<file path="src/rtl/crc8_frame_engine_if.sv">
`default_nettype none
// ============================================================================
//  Module      : crc8_frame_engine_if
//  Description : Word-stream bundle for the CRC-8 frame engine. It carries the
//                inbound data word with its framing flags and the outbound
//                registered word.
//  Revision    : 1.0 - initial release
// ============================================================================
interface crc8_frame_engine_if #(
    parameter int WORDWIDTH = 40
) ();
    logic [WORDWIDTH-1:0] din;
    logic                 din_valid;
    logic                 sof;
    logic                 eof;
    logic [WORDWIDTH-1:0] dout;
    logic                 dout_valid;

    // Frame builder side: drives words, receives the processed stream
    modport master (
        output din, din_valid, sof, eof,
        input  dout, dout_valid
    );

    // Engine side
    modport slave (
        input  din, din_valid, sof, eof,
        output dout, dout_valid
    );
endinterface
`default_nettype wire

</file>
<file path="src/rtl/crc8_frame_engine.sv">
`default_nettype none
// ============================================================================
//  Module      : crc8_frame_engine
//  Description : CRC-8 accumulator across multi-word frames. Check mode
//                verifies the CRC byte in the eof word. Generate mode
//                replaces that byte with the computed CRC.
//  Revision    : 1.0 - initial release
// ============================================================================
module crc8_frame_engine #(
    parameter int         WORDWIDTH   = 40,
    parameter logic [7:0] POLY        = 8'h2F,
    parameter logic [7:0] INIT        = 8'h00,
    parameter int         ERRCNTWIDTH = 16,
    parameter int         FRMCNTWIDTH = 16
) (
    input  wire logic                   clk,
    input  wire logic                   reset,
    input  wire logic                   dis,
    input  wire logic                   mode,
    input  wire logic                   err_clr,
    crc8_frame_engine_if.slave          bus,
    output logic [7:0]                  crc_out,
    output logic                        frame_done,
    output logic                        crc_err,
    output logic                        abort,
    output logic                        orphan,
    output logic [ERRCNTWIDTH-1:0]      err_cnt,
    output logic [FRMCNTWIDTH-1:0]      frm_cnt
);

    localparam logic [0:0] S_IDLE     = 1'b0;
    localparam logic [0:0] S_IN_FRAME = 1'b1;

    logic [0:0]             r_state;
    logic [0:0]             w_state_next;
    logic [7:0]             r_crc;
    logic                   r_mode;
    logic [WORDWIDTH-1:0]   r_dout;
    logic                   r_dout_valid;
    logic [7:0]             r_crc_out;
    logic                   r_frame_done;
    logic                   r_crc_err;
    logic                   r_abort;
    logic                   r_orphan;
    logic [ERRCNTWIDTH-1:0] r_err_cnt;
    logic [FRMCNTWIDTH-1:0] r_frm_cnt;

    logic                   w_accept;
    logic                   w_fwd;
    logic                   w_orphan;
    logic                   w_abort;
    logic                   w_done;
    logic                   w_mode;
    logic                   w_crc_err;
    logic [7:0]             w_crc_data;
    logic [7:0]             w_crc_full;

    // One MSB-first LFSR step; x^8 term is implicit in the shift-out
    function automatic logic [7:0] crc_step(input logic [7:0] c, input logic b);
        crc_step = {c[6:0], 1'b0} ^ ((c[7] ^ b) ? POLY : 8'h00);
    endfunction

    // CRC over the data field, then continued through the CRC byte; a correct
    // trailing byte drives the continued value (the residue) to zero
    always_comb begin
        w_crc_data = bus.sof ? INIT : r_crc;
        for (int i = WORDWIDTH-1; i >= 8; i--) begin
            w_crc_data = crc_step(w_crc_data, bus.din[i]);
        end
        w_crc_full = w_crc_data;
        for (int i = 7; i >= 0; i--) begin
            w_crc_full = crc_step(w_crc_full, bus.din[i]);
        end
    end

    // FSM state register
    always_ff @(posedge clk or posedge reset) begin
        if (reset) begin
            r_state <= S_IDLE;
        end else begin
            r_state <= w_state_next;
        end
    end

    // FSM next state: any forwarded word opens a frame unless it also closes it
    always_comb begin
        w_state_next = r_state;
        if (w_fwd) begin
            w_state_next = bus.eof ? S_IDLE : S_IN_FRAME;
        end
    end

    // FSM output decode: per-word event strobes
    always_comb begin
        w_accept  = bus.din_valid & ~dis;
        w_orphan  = w_accept & ~bus.sof & (r_state == S_IDLE);
        w_fwd     = w_accept & ~w_orphan;
        w_abort   = w_accept & bus.sof & (r_state == S_IN_FRAME);
        w_done    = w_fwd & bus.eof;
        // A sof word uses the live mode; later words use the one latched at sof
        w_mode    = bus.sof ? mode : r_mode;
        w_crc_err = w_done & ~w_mode & (w_crc_full != 8'h00);
    end

    // Datapath, pulse and counter registers; dis freezes all of them
    always_ff @(posedge clk or posedge reset) begin
        if (reset) begin
            r_crc        <= INIT;
            r_mode       <= 1'b0;
            r_dout       <= '0;
            r_dout_valid <= 1'b0;
            r_crc_out    <= 8'h00;
            r_frame_done <= 1'b0;
            r_crc_err    <= 1'b0;
            r_abort      <= 1'b0;
            r_orphan     <= 1'b0;
            r_err_cnt    <= '0;
            r_frm_cnt    <= '0;
        end else if (!dis) begin
            r_dout_valid <= w_fwd;
            r_frame_done <= w_done;
            r_crc_err    <= w_crc_err;
            r_abort      <= w_abort;
            r_orphan     <= w_orphan;
            if (w_fwd) begin
                if (w_done && w_mode) begin
                    r_dout <= {bus.din[WORDWIDTH-1:8], w_crc_data};
                end else begin
                    r_dout <= bus.din;
                end
                if (bus.sof) begin
                    r_mode <= mode;
                end
                r_crc <= bus.eof ? INIT : w_crc_full;
            end
            if (w_done) begin
                r_crc_out <= w_crc_data;
            end
            if (err_clr) begin
                r_err_cnt <= '0;
            end else if ((w_crc_err || w_abort) && (r_err_cnt != '1)) begin
                r_err_cnt <= r_err_cnt + 1'b1;
            end
            if (w_done && !w_crc_err) begin
                r_frm_cnt <= r_frm_cnt + 1'b1;
            end
        end
    end

    assign bus.dout       = r_dout;
    assign bus.dout_valid = r_dout_valid;
    assign crc_out        = r_crc_out;
    assign frame_done     = r_frame_done;
    assign crc_err        = r_crc_err;
    assign abort          = r_abort;
    assign orphan         = r_orphan;
    assign err_cnt        = r_err_cnt;
    assign frm_cnt        = r_frm_cnt;

endmodule
`default_nettype wire

</file>
<file path="src/flat_wrapper.sv">
// flat-port wrapper written by rule: the top's interface ports become plain ports
module crc8_frame_engine_flat 
#(
    parameter int         WORDWIDTH   = 40,
    parameter logic [7:0] POLY        = 8'h2F,
    parameter logic [7:0] INIT        = 8'h00,
    parameter int         ERRCNTWIDTH = 16,
    parameter int         FRMCNTWIDTH = 16
)
  (clk, reset, dis, mode, err_clr, crc_out, frame_done, crc_err, abort, orphan, err_cnt, frm_cnt, bus_din, bus_din_valid, bus_sof, bus_eof, bus_dout, bus_dout_valid);
  crc8_frame_engine_if #(.WORDWIDTH(WORDWIDTH)) bus_i ();
  input  wire logic clk;
  input  wire logic reset;
  input  wire logic dis;
  input  wire logic mode;
  input  wire logic err_clr;
  output logic [7:0] crc_out;
  output logic frame_done;
  output logic crc_err;
  output logic abort;
  output logic orphan;
  output logic [ERRCNTWIDTH-1:0] err_cnt;
  output logic [FRMCNTWIDTH-1:0] frm_cnt;
  input wire logic [$bits(bus_i.din)-1:0] bus_din;
  input wire logic [$bits(bus_i.din_valid)-1:0] bus_din_valid;
  input wire logic [$bits(bus_i.sof)-1:0] bus_sof;
  input wire logic [$bits(bus_i.eof)-1:0] bus_eof;
  output wire logic [$bits(bus_i.dout)-1:0] bus_dout;
  output wire logic [$bits(bus_i.dout_valid)-1:0] bus_dout_valid;
  assign bus_i.din = bus_din;
  assign bus_i.din_valid = bus_din_valid;
  assign bus_i.sof = bus_sof;
  assign bus_i.eof = bus_eof;
  assign bus_dout = bus_i.dout;
  assign bus_dout_valid = bus_i.dout_valid;
  crc8_frame_engine #(.WORDWIDTH(WORDWIDTH), .POLY(POLY), .INIT(INIT), .ERRCNTWIDTH(ERRCNTWIDTH), .FRMCNTWIDTH(FRMCNTWIDTH)) u_core (.clk(clk), .reset(reset), .dis(dis), .mode(mode), .err_clr(err_clr), .bus(bus_i), .crc_out(crc_out), .frame_done(frame_done), .crc_err(crc_err), .abort(abort), .orphan(orphan), .err_cnt(err_cnt), .frm_cnt(frm_cnt));
endmodule
</file>
<file path="config.mk">
export PLATFORM = asap7
export DESIGN_NAME = crc8_frame_engine_flat
export DESIGN_NICKNAME = d
export VERILOG_FILES = /design/src/rtl/crc8_frame_engine_if.sv /design/src/rtl/crc8_frame_engine.sv /design/src/flat_wrapper.sv
export SDC_FILE = /design/constraint.sdc
export NUM_CORES = 1
export LEC_CHECK = 0
export BUFFER_PORTS_ARGS = -buffer_cell BUFx2_ASAP7_75t_R
export CAP_MARGIN = 20
export CORE_UTILIZATION = 51
export CORNER = BC
export DETAILED_ROUTE_END_ITERATION = 10
export PLACE_DENSITY = 0.74
export SYNTH_ARGS = -nofsm -noshare
export SYNTH_HDL_FRONTEND = slang
export SYNTH_SLANG_ARGS = --single-unit
</file>
<file path="constraint.sdc">
# times in ps, capacitances in fF
create_clock -name clk -period 1340 [get_ports clk]
set_clock_uncertainty 20 [all_clocks]
set_input_delay 67 -clock clk [delete_from_list [all_inputs] [get_ports clk]]
set_output_delay 67 -clock clk [all_outputs]
set_load 2 [all_outputs]
</file>
==> results of run 1 <==
[state kept, by name, summed over array words and instances (netlist names)]
signal and cells:
u_core.abort 1, u_core.bus.dout 40, u_core.bus.dout_valid 1, u_core.crc_err 1
u_core.crc_out 8, u_core.err_cnt 16, u_core.frame_done 1, u_core.frm_cnt 16
u_core.orphan 1, u_core.r_crc 8, u_core.r_mode 1, u_core.r_state 1
[per-stage QoR]
step                hold slack, ps  std cells  instance area, um^2  setup slack [ps]  util [%]
global route                  12.6       1018                  121               619      60.5
CTS                           12.5       1018                  121               644      60.5
detailed placement            18.2       1002                  119               621      59.6
floorplan                     16.4        791                  109               666         -
finish                        14.8       1018                  121               641      60.5
global placement              17.8       1002                  119               625      59.6
[critical path, cell delays in order (launching register included)]
cell and delay, ps:
DFFASRHQNx1 62, XOR2x1 25, AND2x4 18, XNOR2x1 23
XOR2x1 28, XNOR2x1 23, XOR2x2 36, XNOR2x1 23
XNOR2x1 26, XNOR2x2 32, XOR2x1 21, XNOR2x1 25
XNOR2x1 26, XNOR2x1 25, XNOR2x2 36, XOR2x1 24
XNOR2x1 22, XNOR2x1 22, NAND3x1 17, AOI211x1 33
OAI21x1 51, AND5x1 38, AO221x2 17
[cells by family (layout without fill, tap and decap cells)]
logic type,Yosys count,in the layout,share of synthesized area (%)
xor gates and xnor gates,212,212,33.3
AOI/OAI and AO/OA,103,103,11.7
DFF,95,95,34.5
buffers and inverters,126,249,6.18
and+or+nand+nor,160,160,14.2
other,1,95,0.0419
[area by class of cell]
class	count	area [um^2]	area share (%)
tap	104	3.03	2.50
clock inverter	3	0.277	0.229
timing repair buffer	133	9.71	8.02
tie	95	4.16	3.43
clock buffer	13	1.53	1.26
multi-input combinational	475	62.0	51.2
inverter	100	4.43	3.66
sequential	95	36.0	29.7
[worst paths after layout]
check / from / endpoint / cells past startpoint
worst min-delay path: bus_eof / u_core.r_state / 2
worst max-delay path: u_core.r_crc[6] / u_core.err_cnt[5] / 22
min in group asynchronous: reset / u_core.err_cnt[7] / 2
worst min register to register: u_core.crc_err / u_core.crc_err / 1
max in group asynchronous: reset / u_core.bus.dout[35] / 3
worst max register to register: u_core.r_crc[6] / u_core.err_cnt[5] / 22
[layer usage]
| metal | vias to the layer above | track usage, % | wire length (um) |
|---|---|---|---|
| M1 | 2478 | - | - |
| M2 | 3646 | 21.0 | 724 |
| M3 | 375 | 17.3 | 898 |
| M4 | 76 | 2.52 | 179 |
| M5 | 0 | 2.66 | 76 |
| M6 | 0 | 0 | 0 |
| M7 | - | 0 | 0 |
[cell usage in the layout, fill, tap and decap left out, types with 2 or more instances in the layout]
cell,count
TIEHIx1,95
AO221x1,7
XNOR2x1,47
AOI21x1,9
DFFASRHQNx1,95
INVx1,98
XOR2x1,8
BUFx12,2
AO221x2,5
AOI22x1,2
OR5x1,6
NOR2x1,28
BUFx4,9
AND4x1,4
AND3x1,11
AND2x2,10
OR4x1,11
OA211x2,8
AND5x1,10
INVx5,2
NAND2x1,15
XNOR2x2,120
OA21x2,42
OAI21x1,13
XOR2x2,37
OA31x2,2
AO21x1,9
BUFx2,134
OR3x1,26
OR2x2,36
AO31x2,2
==> impl_metrics.tcl, run 1 <==
set metrics [dict create \
    ff2ff_setup_slack_ps 641 \
    grt_pass1_wl_mm 3.09 \
    yosys_warnings 1 \
    nNetsFinal 957 \
    fin_crit_sh_pct 52.1 \
    status "complete, no violations" \
    synth_commonest_cells "XNOR2x2 (120), INVx1 (99), DFFASRHQNx1 (95), XNOR2x1 (47), OA21x2 (42)" \
    portBuffers 132 \
    row_count 52 \
    synth.most_common_cell "XNOR2x2" \
    ys_async_sr_fraction_pct 100 \
    layout-drive-gt1-share_pct 45.4 \
    cp-end-kind "flop" \
    synth_area_leaders "DFFASRHQNx1 (34%), XNOR2x2 (18%), XNOR2x1 (7.9%)" \
    netlist.top_cell.by_area "DFFASRHQNx1" \
    drtPass1Iterations 4 \
    hold_buffers 0 \
    drt-total-wl_mm 1.88 \
    place.gp.congestion 0.549 \
    n_fill_cell 1091 \
    setup_violations 0 \
    hold_viol 0 \
    start_kind "flop" \
    ys_ff_latch 95 \
    avgSynthCellArea_um2 0.150 \
    cts_tree "done" \
    fmax_ghz 1.43 \
    tns_ps 0 \
    htree_levels 3 \
    ant_nets 0 \
    num_vias 6575 \
    cts-root-buf "BUFx4" \
    dieArea_um2 266 \
    dieWidth_um 16.3 \
    clock_latency_ps 51 \
    viasPerCell 6.46 \
    max_slew.worst_pin.slew_ps 215 \
    cp.arrival_ps 714 \
    antenna_cells 0 \
    slew_viol_final 0 \
    seq_area_frac_synth_pct 34.5 \
    clk_path_buf_depth 2 \
    postSynthCellCount 697 \
    cts_num_sinks 95 \
    pin_count 133 \
    synthesis.area_um2 104 \
    dp_hpwl_mm 1.46 \
    route.detailed.drc 0 \
    finalCriticalPeriod_ps 699 \
    ys_dominant_reg_cell "DFFASRHQNx1" \
    cts_buffers 9 \
    first_iter_violations 119 \
    max_cap_violations 0 \
    die_h_um 16.3 \
    grt_remaining_overflow 0 \
    min_path_type "primary input to flop" \
    cts.clk_slew.worst_paths_ps 22 \
    path_class "flop to flop" \
    synth_top_area_share_pct 34.5 \
    start_util_pct 52.2 \
    grt_pass1_vias 6333 \
    area_growth_pct 15.9 \
    worst-path-max-fanout 15 \
    rsz0062_at_grt "false" \
    synth_cell_types 39 \
    post-cts-setup-buffers 0 \
    wl_per_cell_um 1.85 \
    relSlewSlack_pct 32.7 \
    grt_max_degree 62 \
    core_area_um2 200 \
    grt_usage_pct 8.86 \
    crit_required_ps 1356 \
    cts_resized 0 \
]
Power of run 1 is not shown: default switching activity piles up to over one toggle a cycle in this logic, so the estimate is an artifact.
==> run 2, diff against run 1 <==
--- a/config.mk
+++ b/config.mk
@@ -5,12 +5,13 @@
 export SDC_FILE = /design/constraint.sdc
 export NUM_CORES = 1
 export LEC_CHECK = 0
+export ABC_AREA = 1
 export BUFFER_PORTS_ARGS = -buffer_cell BUFx2_ASAP7_75t_R
 export CAP_MARGIN = 20
 export CORE_UTILIZATION = 51
 export CORNER = BC
 export DETAILED_ROUTE_END_ITERATION = 10
-export PLACE_DENSITY = 0.74
+export PLACE_DENSITY = 0.73
 export SYNTH_ARGS = -nofsm -noshare
 export SYNTH_HDL_FRONTEND = slang
 export SYNTH_SLANG_ARGS = --single-unit
==> constraint.sdc (replaced) <==
# times in ps, capacitances in fF
create_clock -name clk -period 655 [get_ports clk]
set_clock_uncertainty 20 [all_clocks]
set_input_delay 32.75 -clock clk [delete_from_list [all_inputs] [get_ports clk]]
set_output_delay 32.75 -clock clk [all_outputs]
set_load 2 [all_outputs]
==> impl_metrics.tcl, run 2 <==
set metrics [dict create \
    status "finished with violations" \
    violations "negative setup slack" \
    start_kind "flop" \
    clk_path_buf_depth 2 \
    cts_num_sinks 95 \
    grt_remaining_overflow 0 \
    ant_nets 0 \
    synth.most_common_cell "INVx1" \
    ys_async_sr_fraction_pct 100 \
    synth_cell_types 31 \
    max_slew.worst_pin.slew_ps 207 \
    grt_pass1_vias 11400 \
    route.detailed.drc 0 \
    dp_cells 1726 \
    fmax_ghz 1.21 \
    synth_commonest_cells "INVx1 (169), NAND2x1 (151), NOR2x1 (134), OAI21x1 (123), AOI21x1 (121)" \
    cp.arrival_ps 845 \
    clock_latency_ps 52 \
    layout-drive-gt1-share_pct 40.8 \
    cts_tree "done" \
    worst-path-max-fanout 6 \
    largest_register_ffs 40 \
    min_path_type "primary input to flop" \
    slowest_stage "DFFASRHQNx1" \
    portBuffers 132 \
    core_area_um2 281 \
    relSlewSlack_pct 35.4 \
    rsz0062_at_grt "true" \
    start_util_pct 51.4 \
    finalNonFillerCells 1874 \
    path_delay_family "XOR/XNOR gates" \
    synth_area_leaders "DFFASRHQNx1 (25%), XOR2x2 (12%), OAI21x1 (9.9%)" \
    yosys_warnings 1 \
    antenna_cells 0 \
    wl_per_cell_um 1.72 \
    cp-end-kind "flop" \
    mostFrequentLayoutCell "BUFx3" \
    cts-root-buf "BUFx4" \
    crit_required_ps 674 \
    pin_count 133 \
    cts_buffers 9 \
    cpMostUsedCell "XOR2x2" \
    worst_slack_ps -172 \
    dieWidth_um 18.8 \
    synthesis.area_um2 144 \
    hold_viol 0 \
    first_iter_violations 198 \
    finalCriticalPeriod_ps 827 \
    grt_usage_pct 11.1 \
    dpl_cell_area_um2 182 \
    num_vias 12100 \
    ys_dominant_reg_cell "DFFASRHQNx1" \
    cts.clk_slew.worst_paths_ps 25 \
    netlist.top_cell.by_area "DFFASRHQNx1" \
    row_count 62 \
    worst_path_largest_cell_delay_ps 52 \
    postSynthCellCount 1164 \
    ys_ff_latch 95 \
    crit_buf_inv 7 \
    htree_levels 3 \
    grt_pass1_wl_mm 5.29 \
    synth_top_area_share_pct 24.9 \
    die_h_um 18.8 \
    grt_max_degree 50 \
    finalInstanceArea_um2 197 \
    slew_viol_final 0 \
    seq_area_frac_synth_pct 24.9 \
    dieArea_um2 354 \
    dp_hpwl_mm 2.55 \
    layout_common_cells "BUFx3 (259), BUFx2 (211), INVx1 (164)" \
    viasPerCell 6.44 \
    fin_crit_sh_pct 126 \
    n_fill_cell 1456 \
    drt-total-wl_mm 3.22 \
    area_growth_pct 36.3 \
    drtPass1Iterations 4 \
    nNetsFinal 1793 \
    setup_violations 42 \
    avgSynthCellArea_um2 0.124 \
    max_cap_violations 0 \
    place.gp.congestion 0.596 \
    path_class "flop to flop" \
]
run 2: kinds of logic after synthesis:
logic type      count (synthesis)  synth area share, %
simple gates                  417                 28.4
compound gates                318                 24.8
buf+inv                       197                 6.66
xor+xnor                      136                 15.2
flops                          95                 24.9
other cells                     1               0.0303
run 2: area by class of cell:
class                   instances  area, um^2  share of cell area [%]
multi-input cells             872         101                    51.4
repair buffers                496        41.9                    21.3
flip-flops and latches         95        36.0                    18.3
inverters                     176        7.92                    4.02
tie cells                      95        4.16                    2.11
well taps                     124        3.62                    1.84
clock buffers                  12        1.40                   0.712
clock inverters                 4       0.627                   0.319
run 2: final timing paths:
check                                start             endpoint  slack (ps)  depth (start not counted)
max                        u_core.r_crc[6]    u_core.err_cnt[1]        -172                         39
min                             bus_din[5]   u_core.bus.dout[5]           3                          4
max reg2reg                u_core.r_crc[6]    u_core.err_cnt[1]        -172                         39
min reg2reg                  u_core.orphan        u_core.orphan          27                          2
max in group asynchronous            reset  u_core.bus.dout[10]         487                          4
min in group asynchronous            reset  u_core.bus.dout[30]           8                          3
run 2: repair_timing:
| item | 4_1_cts | 5_1_grt |
|---|---|---|
| gates resized for setup | 25 | 16 |
| hold buffers | 77 | 1 |
| cloned | 2 | 0 |
| pin swaps | 49 | 56 |
| setup buffers | 34 | 24 |
| endpoints found under the hold margin | 78 | 1 |
| setup endpoints to repair | 43 | 50 |
run 2: routing by layer:
metal	track usage, %	wire length, um	vias to the layer above	part of all wire, %
M1	-	-	4802	-
M2	25.7	1220	6607	38
M3	23.8	1680	587	52
M4	2.20	254	80	7.9
M5	2.07	68	0	2.1
M6	0	0	0	0
M7	0	0	-	0
run 2: worst reg2reg max path, delay by kind of cell, from the launching register on:
family                 cells  stage delay, ps
AND/OR/NAND/NOR            9             127
AO/OA/AOI/OAI             12             178
flip-flops                 1              52
buffers and inverters      7             108
XOR/XNOR                  11             329
run 2: per-stage QoR:
stage / utilization (%) / hold slack [ps] / TNS [ps] / setup WS, ps
2_1_floorplan: - / 19.3 / -6502 / -188
6_report: 70.0 / 2.89 / -6169 / -172
3_3_place_gp: 64.6 / 26.4 / -6308 / -176
5_1_grt: 70.0 / 0.244 / -7217 / -198
3_5_place_dp: 64.6 / 27.5 / -6523 / -181
4_1_cts: 68.9 / 0.0545 / -5891 / -166
Power of run 2 is left out for the same reason.
==> run 3, diff against run 2 <==
--- a/config.mk
+++ b/config.mk
@@ -6,12 +6,13 @@
 export NUM_CORES = 1
 export LEC_CHECK = 0
 export ABC_AREA = 1
-export BUFFER_PORTS_ARGS = -buffer_cell BUFx2_ASAP7_75t_R
 export CAP_MARGIN = 20
+export CORE_ASPECT_RATIO = 1.2
 export CORE_UTILIZATION = 51
 export CORNER = BC
 export DETAILED_ROUTE_END_ITERATION = 10
-export PLACE_DENSITY = 0.73
+export DONT_BUFFER_PORTS = 1
+export PLACE_DENSITY = 0.69
 export SYNTH_ARGS = -nofsm -noshare
 export SYNTH_HDL_FRONTEND = slang
 export SYNTH_SLANG_ARGS = --single-unit
==> constraint.sdc (replaced) <==
# times in ps, capacitances in fF
create_clock -name clk -period 655 [get_ports clk]
set_clock_uncertainty 20 [all_clocks]
set_input_delay 0 -clock clk [delete_from_list [all_inputs] [get_ports clk]]
set_output_delay 0 -clock clk [all_outputs]
set_load 2 [all_outputs]
==> impl_metrics.tcl, run 3 (synthesized netlist as in run 2, its figures left out) <==
set metrics [dict create \
    grt_remaining_overflow 0 \
    violations "negative hold slack, negative setup slack" \
    cpMostUsedCell "XOR2x2" \
    grt_usage_pct 12.1 \
    worst_slack_ps -169 \
    cp.arrival_ps 842 \
    rsz0062_at_grt "true" \
    clk_path_buf_depth 2 \
    core_area_um2 276 \
    dpl_cell_area_um2 170 \
    finalNonFillerCells 1938 \
    status "finished with violations" \
    drtPass1Iterations 6 \
    relSlewSlack_pct 48.4 \
    dp_hpwl_mm 2.53 \
    layout_common_cells "BUFx2 (289), BUFx3 (232), INVx1 (162)" \
    cts_num_sinks 95 \
    cts_buffers 9 \
    dieWidth_um 17.4 \
    viasPerCell 6.36 \
    max_slew.worst_pin.slew_ps 165 \
    portBuffers 0 \
    fmax_ghz 1.21 \
    finalInstanceArea_um2 201 \
    dp_cells 1581 \
    max_cap_violations 0 \
    place.gp.congestion 0.566 \
    grt_pass1_vias 12100 \
    grt_max_degree 60 \
    htree_levels 3 \
    die_h_um 20.4 \
    area_growth_pct 39.3 \
    hold_buffers 289 \
    wl_per_cell_um 1.83 \
    row_count 67 \
    cp-end-kind "flop" \
    cts-root-buf "BUFx4" \
    worst_path_largest_cell_delay_ps 52 \
    drt-total-wl_mm 3.54 \
    ff2ff_setup_slack_ps -169 \
    cts.clk_slew.worst_paths_ps 24 \
    mostFrequentLayoutCell "BUFx2" \
    finalCriticalPeriod_ps 824 \
    hold_viol 16 \
    setup_violations 42 \
    path_class "flop to flop" \
    n_fill_cell 1350 \
    slew_viol_final 0 \
    dieArea_um2 355 \
    first_iter_violations 183 \
    num_vias 12300 \
    grt_pass1_wl_mm 5.64 \
    slowest_stage "DFFASRHQNx1" \
    min_path_type "primary input to flop" \
    largest_register_ffs 40 \
    pin_count 133 \
    start_kind "flop" \
    fin_crit_sh_pct 126 \
    clock_latency_ps 53 \
    worst-path-max-fanout 8 \
    layout-drive-gt1-share_pct 43.0 \
    route.detailed.drc 0 \
    antenna_cells 0 \
    nNetsFinal 1848 \
    crit_required_ps 674 \
    ant_nets 0 \
    holdWs_ps -43.5 \
    cts_tree "done" \
    start_util_pct 52.2 \
]
## run 3: changes by cell type in the layout (fill, tap and decap cells not counted), moves of 2 or more
cell / change
INVx4: +3
BUFx3: -27
BUFx2: +78
NAND2x2: +5
INVx2: +2
NAND2x1: -5
INVx1: -2
NOR2x2: -2
BUFx6f: +2
## run 3: per-layer routing
metal	vias up	GRT usage, %	routed length (um)
M3	687	28.9	2000
M5	0	2.62	116
M7	-	0	0
M4	107	2.58	338
M2	6621	23.9	1090
M1	4911	-	-
M6	0	0	0
## run 3: final cells by class
cell class,count,area (um^2),share of cell area [%]
clock buffer,10,1.15,0.573
clock inverter,5,0.685,0.341
inverter,176,7.95,3.95
multi-input combinational,871,101,50.4
sequential,95,36.0,17.9
tap,134,3.91,1.94
tie,95,4.16,2.07
timing repair buffer,552,46.0,22.9
## run 3: worst paths after layout
check                               endpoint  cells after the start            start
max                        u_core.err_cnt[7]                     37  u_core.r_crc[5]
min                        u_core.err_cnt[8]                      4          err_clr
max reg2reg                u_core.err_cnt[7]                     37  u_core.r_crc[5]
min reg2reg                  u_core.r_crc[7]                      2  u_core.r_crc[7]
max in group asynchronous  u_core.err_cnt[4]                      8            reset
min in group asynchronous  u_core.err_cnt[2]                      7            reset
## run 3: critical path: cells and delay by family (launching register included)
kind	cells	cell delay, ps
XOR/XNOR	13	383
AND/OR/NAND/NOR	9	111
buffers and inverters	5	78
flip-flops	1	52
AO/OA/AOI/OAI	10	147
## run 3: what timing repair did
| item | CTS | global route |
|---|---|---|
| gates resized for setup | 22 | 30 |
| setup endpoints to repair | 42 | 48 |
| pin swaps | 61 | 101 |
| setup buffers | 32 | 20 |
| cloned | 1 | 1 |
| hold endpoints to repair | 113 | 16 |
## run 3: through the flow
step,TNS (ps),utilization (%),setup WS (ps),hold slack [ps]
after global placement,-5682,61.5,-160,-17.6
after global routing,-6843,72.8,-190,-45.5
after floorplan,-6502,-,-188,-8.23
after detailed placement,-5916,61.6,-166,-16.7
after CTS,-5696,71.4,-159,-48.8
final,-5904,72.8,-169,-43.5
Power of run 3 is left out for the same reason.
